File: src/rtl/pwm_duty_ramp.sv
// pwm_duty_ramp: triangle ("breathing") duty-cycle sequencer for a PWM stage.
// The duty word steps up to a peak and back down to zero, one step every
// ticks_per_step period ticks, as a single pass or continuously.
module pwm_duty_ramp #(
  parameter int R        = 8,
  parameter int DIV_BITS = 8
) (
  input  logic                clk,
  input  logic                reset_n,
  input  logic                period_tick,
  input  logic                start,
  input  logic                abort,
  input  logic                continuous,
  input  logic [R:0]          step,
  input  logic [R:0]          max_duty,
  input  logic [DIV_BITS-1:0] ticks_per_step,
  output logic [R:0]          duty,
  output logic                busy,
  output logic                dir_up,
  output logic                done
);

  typedef enum logic [1:0] {
    S_IDLE = 2'd0,
    S_UP   = 2'd1,
    S_DOWN = 2'd2
  } state_t;

  // 100 % duty: 2^R in R+1 bits.
  localparam logic [R:0] FULL = {1'b1, {R{1'b0}}};

  state_t              state, state_nxt;
  logic [R:0]          duty_nxt;
  logic                done_nxt;
  logic [DIV_BITS-1:0] cnt, cnt_nxt, cnt_inc;
  logic                load_cfg;

  // Configuration captured at start, already normalised (zero -> one, clamp).
  logic                cfg_cont;
  logic [R:0]          cfg_step;
  logic [R:0]          cfg_max;
  logic [DIV_BITS-1:0] cfg_tps;

  // One bit wider than duty so the peak comparison cannot wrap.
  logic [R+1:0]        sum;

  assign busy   = (state == S_UP) || (state == S_DOWN);
  assign dir_up = (state == S_UP);

  // Next-state, next-duty and divider logic.
  always_comb begin
    // NOTE: every variable gets a default before the case so no path can leave
    // it unassigned; that is what keeps this block from inferring latches.
    state_nxt = state;
    duty_nxt  = duty;
    cnt_nxt   = cnt;
    done_nxt  = 1'b0;
    load_cfg  = 1'b0;
    cnt_inc   = cnt + DIV_BITS'(1);
    sum       = {1'b0, duty} + {1'b0, cfg_step};

    case (state)
      S_IDLE: begin
        duty_nxt = '0;
        cnt_nxt  = '0;
        if (start) begin
          state_nxt = S_UP;
          load_cfg  = 1'b1;
        end
      end

      S_UP, S_DOWN: begin
        if (period_tick) begin
          if (cnt_inc == cfg_tps) begin
            cnt_nxt = '0;
            if (state == S_UP) begin
              if (sum >= {1'b0, cfg_max}) begin
                duty_nxt  = cfg_max;
                state_nxt = S_DOWN;
              end else begin
                duty_nxt = sum[R:0];
              end
            end else begin
              if (duty <= cfg_step) begin
                duty_nxt = '0;
                if (cfg_cont) begin
                  state_nxt = S_UP;
                end else begin
                  state_nxt = S_IDLE;
                  done_nxt  = 1'b1;
                end
              end else begin
                duty_nxt = duty - cfg_step;
              end
            end
          end else begin
            cnt_nxt = cnt_inc;
          end
        end
      end

      default: begin
        state_nxt = S_IDLE;
        duty_nxt  = '0;
        cnt_nxt   = '0;
      end
    endcase

    // Abort overrides everything, including a start or a pass ending this cycle.
    if (abort) begin
      state_nxt = S_IDLE;
      duty_nxt  = '0;
      cnt_nxt   = '0;
      done_nxt  = 1'b0;
      load_cfg  = 1'b0;
    end
  end

  // State, duty, divider and latched configuration registers.
  always_ff @(posedge clk) begin
    // NOTE: sequential state uses non-blocking assignments so every register
    // samples the pre-edge values regardless of statement order.
    if (!reset_n) begin
      state    <= S_IDLE;
      duty     <= '0;
      cnt      <= '0;
      done     <= 1'b0;
      cfg_cont <= 1'b0;
      cfg_step <= R'(1);
      cfg_max  <= '0;
      cfg_tps  <= DIV_BITS'(1);
    end else begin
      state <= state_nxt;
      duty  <= duty_nxt;
      cnt   <= cnt_nxt;
      done  <= done_nxt;
      if (load_cfg) begin
        cfg_cont <= continuous;
        cfg_step <= (step == '0) ? (R+1)'(1) : step;
        cfg_max  <= (max_duty > FULL) ? FULL : max_duty;
        cfg_tps  <= (ticks_per_step == '0) ? DIV_BITS'(1) : ticks_per_step;
      end
    end
  end

endmodule

File: config.mk
export PLATFORM = ihp-sg13g2
export DESIGN_NAME = pwm_duty_ramp
export DESIGN_NICKNAME = d
export VERILOG_FILES = /design/src/rtl/pwm_duty_ramp.sv
export SDC_FILE = /design/constraint.sdc
export NUM_CORES = 1
export LEC_CHECK = 0
export BUFFER_PORTS_ARGS = -buffer_cell sg13g2_buf_2
export CAP_MARGIN = 30
export CORE_ASPECT_RATIO = 0.8
export CORE_UTILIZATION = 60
export CTS_CLUSTER_SIZE = 8
export DETAILED_ROUTE_END_ITERATION = 16
export PLACE_DENSITY = 0.94
export SLEW_MARGIN = 20
export SYNTH_ARGS = -nofsm -noshare
export SYNTH_HDL_FRONTEND = slang
export SYNTH_SLANG_ARGS = --single-unit
File: constraint.sdc
create_clock -name clk -period 2.15 [get_ports clk]
set_input_delay 0.215 -clock clk [delete_from_list [all_inputs] [get_ports clk]]
set_output_delay 0.215 -clock clk [all_outputs]
set_load 0.02 [all_outputs]
==> results.py, run 1 <==
metrics = {
    "clock_network": {
        "hold_buffers": 0,
        "cts.sinks": 47,
        "cts_buffers": 9,
        "cts_root_buf": "buf_4",
        "ctsHtreeMaxLevel": 3,
        "cts.reportedPaths.clkPinSlew_ns": 0.06,
        "clk_latency_ns": 0.23,
        "clockBufferDepth": 2,
        "cts_tree": "done",
    },
    "place": {
        "hpwlAfterDp_mm": 12.5,
        "routabilityCongestion": 0.496,
        "port_buffers": 43,
        "placedCellCount": 619,
    },
    "layout": {
        "nets": 690,
        "finalNonFillerCells": 657,
        "diodes": 0,
        "drive_gt1_share_pct": 15.7,
        "fill_cells": 515,
        "areaGrowthSynthToFinish_pct": 16.0,
    },
    "global_route": {
        "grt_max_degree": 9,
        "grt_pass1_vias": 4016,
        "grt-ovfl-total": 0,
        "antenna_found_initial": 0,
        "grt_pass1_wl_mm": 24.9,
        "grt_util_all_layers_pct": 10.2,
    },
    "timing": {
        "hold_violations": 0,
        "rsz0062_at_grt": "true",
        "drv_fanout": 0,
        "fin_crit_ns": 2.21,
        "timing.final.ws_setup_ns": -0.0607,
        "fin_crit_sh_pct": 103,
        "fmax_ghz": 0.452,
        "finClkSkew_ns": 0.0114,
        "tightest_slew_ns": 0.386,
        "report.final.slew_viol_count": 0,
        "whs_ns": 0.170,
        "setup_violations": 8,
        "slew_headroom_pct": 84.6,
    },
    "logic_synthesis": {
        "syn_avg_cell_area_um2": 13.6,
        "syn_inst": 521,
        "synth_ff_type": "dfrbpq_1",
        "yosysMostFrequentCell": "a21oi_1",
        "synth_seq_cells": 47,
        "ys_warn_count": 1,
        "yosysTopAreaCell": "dfrbpq_1",
        "synthTopCellsByArea": "dfrbpq_1, a21oi_1, mux2_1",
        "synth_area_um2": 7060,
        "synth_top_area_share_pct": 32.6,
        "synth_common_cells": "a21oi_1, dfrbpq_1, nor2_1",
        "yosysUniqueCellTypes": 35,
        "yosysSeqAreaShare_pct": 32.6,
    },
    "drt": {
        "wl_metal3_mm": 7.01,
        "wl_metal4_mm": 1.56,
        "drcViolationCount": 0,
        "wirelength_metal2_mm": 7.88,
        "drtAntennaViolNets": 0,
        "firstDrtPassIters": 5,
        "vias_per_cell": 6.62,
        "wl_per_cell_um": 25.1,
        "num_vias": 4347,
        "first_iter_violations": 335,
        "routed_wl_mm": 16.5,
    },
    "floorplanning": {
        "core_um2": 11400,
        "die_w_um": 156,
        "die_h_um": 132,
        "rows": 25,
        "nWellTaps": 0,
        "initial_core_util_pct": 61.8,
        "die_area_um2": 20600,
        "num_io_pins": 44,
    },
    "critical_path": {
        "crit_fanout": 6,
        "slowest_delay_ns": 0.27,
        "slowest_stage": "or4_1",
        "arrival_ns": 2.32,
        "path_class": "register to register",
        "end_kind": "register",
        "critPathLaunchType": "register",
        "worstPathCellList": "buf_2 > xnor2_1 > buf_2 > nor3_2 > nor4_2 > a221oi_1 > nor3_1 > or4_1 > a21o_1 > buf_1 > o21ai_1 > a21oi_2 > mux2_1 > o21ai_1",
        "required_ns": 2.25,
    },
    "flow_run": {
        "maxCapViolCount": 0,
    },
    "power": {
        "irDropWorstVdd_mv": 3.63,
        "power.density_nw_per_um2": 243,
        "p_leak_nw": 253,
    },
    "run_status": {
        "outcome": "finished, violations left",
        "failed_checks": "negative setup slack",
    },
    "hold_path": {
        "hold_path.class": "primary input to register",
    },
}
-- worst max-delay path, delay by kind of cell (launching register included) --
family / cells / cell delay, ns
AO/OA/AOI/OAI: 5 / 0.74
AND/OR/NAND/NOR: 4 / 0.53
buffers and inverters: 3 / 0.29
flip-flops: 1 / 0.21
XOR/XNOR: 1 / 0.16
multiplexers: 1 / 0.16
-- logic make-up (layout without fill, tap and decap cells) --
group           count (synthesis)  count (layout)  share of synthesized area [%]
mux                            20              20                           5.14
buf+inv                        72             162                           9.25
flops                          47              47                           32.6
xor+xnor                       22              22                           4.52
other cells                     1              47                          0.103
compound gates                133             133                           19.4
simple gates                  226             226                           29.0
-- final cells by class --
class                           count  area [µm²]  area share [%]
Clock inverter                      1        5.44          0.0664
Sequential cell                    47        2320            28.3
Inverter                           27         147            1.79
Tie cell                           47         341            4.16
Multi-Input combinational cell    401        4170            50.9
Timing Repair Buffer              125        1080            13.2
Clock buffer                        9         131            1.59
-- cell usage in the layout (no fill, tap or decap), drive strengths merged --
cell,count
nand3,10
nand2b,20
a221oi,15
inv,28
and2,34
nand2,30
and4,2
nor2,43
buf,134
nand4,11
xnor2,13
tiehi,47
or4,4
a21o,13
or2,7
xor2,9
nor4,6
or3,4
mux2,20
o21ai,38
nor2b,12
nor3,33
and3,5
nand3b,5
a21oi,57
a22oi,10
dfrbpq,47
-- state kept, by name, indices dropped and copies added (netlist names) --
| register | cells |
|---|---|
| cfg_step | 9 |
| state | 2 |
| cfg_tps | 8 |
| duty | 9 |
| done | 1 |
| cfg_cont | 1 |
| cfg_max | 9 |
| cnt | 8 |
-- what timing repair did --
item / in CTS / in global routing
hold endpoints to repair: 0 / 0
setup endpoints to repair: 9 / 11
gates resized for setup: 4 / 37
setup buffers: 7 / 21
pin swaps: 6 / 34
cloned: 0 / 0
-- final timing paths --
path | start | endpoint | slack (ns) | cells past startpoint
min reg2reg | cnt[7] | cnt[7] | 0.35 | 2
max reg2reg | cfg_step[1] | duty[6] | -0.06 | 14
min | reset_n | cfg_step[8] | 0.17 | 2
max | cfg_step[1] | duty[6] | -0.06 | 14
-- through the flow --
step                setup slack (ns)  TNS [ns]  utilization (%)  instance area (µm²)  power, mW
floorplan                      0.132         0                -                 7400       1.50
global placement              0.0424         0             67.4                 7700       1.58
detailed placement           -0.0656    -0.257             67.4                 7700       1.60
CTS                        0.0000886         0             69.1                 7900       1.95
global route                  -0.178     -1.63             71.7                 8190       2.06
finish                       -0.0607    -0.241             71.7                 8190       1.99
-- power breakdown --
part           switching (mW)  internal, mW  total, mW
clock                   0.206         0.156      0.362
combinational           0.221         0.171      0.392
sequential             0.0244          1.21       1.24
total                   0.451          1.54       1.99
-- layer usage --
layer   GRT usage, %  vias to the layer above  part of all wire, %
Metal1             -                     2071                    -
Metal2          25.3                     1973                   48
Metal3          16.2                      295                   43
Metal4         0.415                        8                  9.5
Metal5             0                        -                 0.10
No activity file was read; power rests on OpenSTA's default activity.
==> inputs of run 2 (changes only) <==
Settings changed: ABC_CLOCK_PERIOD_IN_PS set to 2150, GPL_TIMING_DRIVEN set to 0, HOLD_SLACK_MARGIN set to 0.15.
==> results.py, run 2 (synthesis gave the netlist of run 1 again) <==
metrics = {
    "layout": {
        "layout_commonest_cell": "buf_1",
        "nets": 739,
        "seq_area_um2": 2320,
        "areaGrowthSynthToFinish_pct": 24.1,
        "multi_input_area_um2": 4200,
        "fill_cells": 443,
        "drive_gt1_share_pct": 17.0,
        "diodes": 0,
        "fin_util_pct": 76.7,
        "top_regs": "cfg_max: 9 flops, cfg_step: 9 flops, duty: 9 flops",
        "finalNonFillerCells": 706,
        "layout_common_cells": "buf_1, buf_2, tiehi, a21oi_1, nor2_1",
    },
    "drt": {
        "drtAntennaViolNets": 0,
        "first_iter_violations": 552,
        "firstDrtPassIters": 6,
        "wl_metal3_mm": 7.62,
        "wirelength_metal2_mm": 8.44,
        "wl_metal4_mm": 3.24,
        "drcViolationCount": 0,
        "routed_wl_mm": 19.6,
        "num_vias": 4816,
        "vias_per_cell": 6.82,
        "wl_per_cell_um": 27.7,
    },
    "timing": {
        "report.final.slew_viol_count": 0,
        "fin_crit_sh_pct": 113,
        "fin_tns_setup_ns": -2.40,
        "hold_violations": 0,
        "rsz0062_at_grt": "true",
        "fin_crit_ns": 2.44,
        "timing.final.ws_setup_ns": -0.286,
        "drv_fanout": 0,
        "slew_headroom_pct": 88.1,
        "finClkSkew_ns": 0.00916,
        "tightest_slew_ns": 0.297,
        "setup_violations": 11,
        "fmax_ghz": 0.410,
        "whs_ns": 0.194,
    },
    "clock_network": {
        "clk_latency_ns": 0.25,
        "cts_root_buf": "buf_4",
        "cts.reportedPaths.clkPinSlew_ns": 0.05,
        "ctsHtreeMaxLevel": 3,
        "clockBufferDepth": 2,
        "hold_buffers": 0,
        "cts.sinks": 47,
        "cts_tree": "done",
        "cts_buffers": 9,
    },
    "place": {
        "hpwlAfterDp_mm": 12.9,
        "placedCellCount": 634,
        "port_buffers": 42,
        "routabilityCongestion": 0.523,
        "dp_slack_ns": -0.506,
    },
    "global_route": {
        "grt_pass1_vias": 4391,
        "grt_max_degree": 9,
        "grt-ovfl-total": 0,
        "antenna_found_initial": 0,
        "grt_util_all_layers_pct": 12.2,
        "grt_pass1_wl_mm": 28.9,
    },
    "floorplanning": {
        "rows": 25,
        "die_h_um": 132,
        "core_um2": 11400,
        "num_io_pins": 44,
        "die_w_um": 156,
        "nWellTaps": 0,
        "initial_core_util_pct": 61.8,
        "die_area_um2": 20600,
    },
    "power": {
        "p_seq_share_pct": 60.0,
        "power_frac_comb_pct": 22.2,
        "p_leak_nw": 234,
        "power.density_nw_per_um2": 234,
        "switching_share_pct": 23.7,
        "clockPowerShare_pct": 17.8,
        "irDropWorstVdd_mv": 2.89,
        "netSwitchingPower_uw": 485,
        "p_int_mw": 1.56,
    },
    "critical_path": {
        "slowest_delay_ns": 0.23,
        "required_ns": 2.23,
        "crit_fanout": 8,
        "path_class": "register to register",
        "slowest_stage": "dfrbpq_2",
        "arrival_ns": 2.52,
        "worstPathCellList": "buf_16 > a22oi_1 > buf_2 > nor3_2 > o21ai_1 > nand3_1 > a21oi_1 > or4_1 > buf_8 > a21oi_2 > a221oi_1 > or2_1 > buf_8 > a21oi_2 > a221oi_1",
        "rr_worst_depth": 15,
        "end_kind": "register",
        "critPathLaunchType": "register",
    },
    "flow_run": {
        "maxCapViolCount": 0,
    },
    "run_status": {
        "failed_checks": "negative setup slack",
        "outcome": "finished, violations left",
    },
    "hold_path": {
        "hold_path.class": "primary input to register",
        "min_path_cells": 5,
    },
}
[run 2: cell types whose count changed in the layout (fill, tap and decap cells not counted), sizes merged]
cell  change
buf      +49
[run 2: layout make-up]
class	instances	area share, %
buffer	39	4.27
clock buffer	9	1.49
sequential	47	26.4
multi-input combinational	401	48.0
tie	47	3.89
timing repair buffer	135	14.2
clock inverter	1	0.0621
inverter	27	1.68
[run 2: stage by stage]
step	instance area (µm²)	power, mW
6_report	8760	2.05
5_1_grt	8760	2.11
4_1_cts	8560	1.99
3_5_place_dp	7960	1.61
3_3_place_gp	7780	1.58
2_1_floorplan	7400	1.50
[run 2: layer usage]
| layer | vias to the layer above | global-route usage [%] | part of all wire, % |
|---|---|---|---|
| Metal3 | 498 | 17.9 | 39 |
| Metal5 | - | 0 | 1.4 |
| Metal4 | 53 | 2.29 | 17 |
| Metal2 | 2096 | 30.2 | 43 |
| Metal1 | 2169 | - | - |
[run 2: worst paths after layout]
kind / slack, ns / from / to
worst max register to register: -0.29 / duty[1] / duty[0]
worst min register to register: 0.35 / cnt[7] / cnt[7]
worst min-delay path: 0.19 / max_duty[2] / cfg_max[2]
worst max-delay path: -0.29 / duty[1] / duty[0]
[run 2: critical path: cells and delay by family (launching register included)]
kind / cells / cell delay [ns]
and+or+nand+nor: 4 / 0.58
AOI/OAI and AO/OA: 7 / 1.04
buffers and inverters: 4 / 0.44
DFF: 1 / 0.23
[run 2: repair_timing]
item,CTS,global route
gates resized for setup,46,16
setup buffers,51,22
pin swaps,28,31
setup endpoints to repair,12,12
[run 2: power by group through the flow]
stage	clock network, mW	registers [mW]	logic (mW)
floorplan	0	1.24	0.264
global placement	0	1.24	0.340
detailed placement	0	1.24	0.372
CTS	0.362	1.23	0.404
global route	0.401	1.23	0.481
finish	0.365	1.23	0.455
==> inputs of run 3 (changes only) <==
Settings changed: ABC_AREA set to 1, BUFFER_PORTS_ARGS -buffer_cell sg13g2_buf_2 to -buffer_cell sg13g2_buf_1, CORE_UTILIZATION 60 to 59, RECOVER_POWER set to 100.
==> results.py, run 3 <==
metrics = {
    "critical_path": {
        "arrival_ns": 2.17,
        "crit_fanout": 5,
        "path_class": "register to register",
        "end_kind": "register",
        "r2r_slack_ns": 0.1,
        "critPathMostFrequentCell": "nand2_2",
        "worstPathCellList": "nand2_2 > o21ai_1 > nand2_2 > nand2_2 > nand2_2 > nand2_2 > nand2_2 > nand2_2 > nand2_2 > nand2_2 > nand2_2 > nand2_2 > nand2_2 > nand2_1 > nand2_2 > nand2_2 > nand2_2 > nand2_2 > nand3_1 > buf_2 > nor2_1 > nor2_1 > nor2_1",
        "cpLargestDelayFamily": "simple AND/OR/NAND/NOR gates",
        "required_ns": 2.26,
        "slowest_delay_ns": 0.21,
        "slowest_stage": "dfrbpq_2",
        "critPathLaunchType": "register",
        "critical_path.n_buffers_inverters": 1,
    },
    "floorplanning": {
        "initial_core_util_pct": 62.0,
        "num_io_pins": 44,
        "die_area_um2": 17600,
        "die_h_um": 122,
        "nWellTaps": 0,
        "rows": 22,
        "die_w_um": 144,
        "core_um2": 9020,
    },
    "global_route": {
        "grt_max_degree": 9,
        "grt-ovfl-total": 0,
        "grt_pass1_vias": 3061,
        "grt_pass1_wl_mm": 19.5,
        "antenna_found_initial": 0,
        "grt_util_all_layers_pct": 10.1,
    },
    "timing": {
        "rsz0062_at_grt": "true",
        "slew_headroom_pct": 86.6,
        "fmax_ghz": 0.487,
        "hold_violations": 0,
        "drv_fanout": 0,
        "setup_violations": 0,
        "finClkSkew_ns": 0.00741,
        "tightest_slew_ns": 0.337,
        "fin_crit_ns": 2.05,
        "whs_ns": 0.163,
        "fin_crit_sh_pct": 95.5,
        "report.final.slew_viol_count": 0,
        "timing.final.ws_setup_ns": 0.0971,
    },
    "layout": {
        "layout_common_cells": "buf_1, nand2_1, inv_1, nor2_1, tiehi",
        "drive_gt1_share_pct": 10.3,
        "diodes": 0,
        "top_regs": "cfg_max: 9 flops, cfg_step: 9 flops, duty: 9 flops",
        "nets": 604,
        "areaGrowthSynthToFinish_pct": 21.1,
        "fill_cells": 400,
        "layout_commonest_cell": "buf_1",
    },
    "logic_synthesis": {
        "yosysTopAreaCell": "dfrbpq_1",
        "yosysMostFrequentCell": "nand2_1",
        "synthTopCellsByArea": "dfrbpq_1, nand2_1, nor2_1",
        "ys_warn_count": 1,
        "synth_seq_cells": 47,
        "syn_inst": 429,
        "synth_ff_type": "dfrbpq_1",
        "yosysSeqAreaShare_pct": 41.2,
        "yosysUniqueCellTypes": 28,
        "syn_avg_cell_area_um2": 13.0,
        "synth_area_um2": 5590,
        "synth_top_area_share_pct": 41.2,
        "synth_common_cells": "nand2_1, inv_1, nor2_1",
    },
    "clock_network": {
        "cts_buffers": 9,
        "cts.reportedPaths.clkPinSlew_ns": 0.05,
        "ctsHtreeMaxLevel": 3,
        "clockBufferDepth": 2,
        "cts_tree": "done",
        "clk_latency_ns": 0.24,
        "cts_root_buf": "buf_4",
        "cts.sinks": 47,
    },
    "place": {
        "dp_slack_ns": 0.0371,
        "port_buffers": 42,
        "routabilityCongestion": 0.503,
        "hpwlAfterDp_mm": 10.1,
    },
    "power": {
        "irDropWorstVdd_mv": 3.09,
        "power.density_nw_per_um2": 275,
        "total_power_mw": 1.86,
        "p_leak_nw": 178,
    },
    "drt": {
        "num_vias": 3458,
        "drcViolationCount": 0,
        "routed_wl_mm": 13.4,
        "wl_per_cell_um": 23.5,
        "drtAntennaViolNets": 0,
        "firstDrtPassIters": 5,
        "first_iter_violations": 434,
        "vias_per_cell": 6.06,
    },
    "flow_run": {
        "maxCapViolCount": 0,
    },
    "hold_path": {
        "hold_path.class": "primary input to register",
    },
    "run_status": {
        "outcome": "finished, final reports clean",
    },
}
## run 3: timing repair
| item | CTS | global route |
|---|---|---|
| gates resized for setup | 1 | 17 |
| endpoints found under the setup margin | 3 | 11 |
| hold endpoints to repair | 1 | 2 |
| setup buffers | 1 | 25 |
| pin swaps | 1 | 10 |
| hold buffers | 1 | 2 |
## run 3: stage by stage
stage / setup TNS (ns) / cells / instance area (µm²) / utilization (%)
2_1_floorplan: 0 / 475 / 5930 / -
3_5_place_dp: 0 / 532 / 6340 / 70.3
5_1_grt: -0.465 / 571 / 6770 / 75.1
3_3_place_gp: 0 / 517 / 6230 / 69.1
4_1_cts: 0 / 544 / 6500 / 72.1
6_report: 0 / 571 / 6770 / 75.1
## run 3: final cells by class
cell class                 instances  area, µm²  area share (%)
sequential                        47       2310            34.2
multi-input combinational        314       2930            43.2
tie                               47        341            5.04
clock buffer                       9        131            1.93
timing repair buffer              86        664            9.81
clock inverter                     1       5.44          0.0804
inverter                          58        318            4.69
buffer                             9       72.6            1.07
## run 3: routing by layer
metal	global-route usage [%]	part of all wire (%)	up-vias	wire length (µm)
Metal5	0	0.28	-	38
Metal4	0.863	13	8	1740
Metal3	15.2	40	311	5310
Metal2	25.8	47	1488	6330
Metal1	-	-	1651	-
## run 3: worst paths after layout
kind	from	endpoint	cells after the start
setup reg to reg	cfg_step[0]	duty[8]	23
hold reg to reg	cfg_tps[6]	cfg_tps[6]	2
hold / removal	max_duty[6]	cfg_max[6]	3
setup / recovery	cfg_step[0]	duty[8]	23
## run 3: worst min-delay path, stage by stage
cell and delay [ns]:
buf_1 0.05, a22oi_1 0.07, nor2_1 0.04
## run 3: logic make-up (layout without fill, tap and decap cells)
group / after synthesis / in the layout / share of synthesized area [%]
DFF: 47 / 47 / 41.2
AOI/OAI and AO/OA: 87 / 87 / 14.6
other: 1 / 47 / 0.130
and+or+nand+nor: 199 / 199 / 29.8
xor gates and xnor gates: 28 / 28 / 7.27
buffers and inverters: 67 / 163 / 6.97
## run 3: power by group
group          internal, mW  switching (mW)
logic                0.0958           0.178
registers              1.22          0.0178
clock network         0.155           0.198
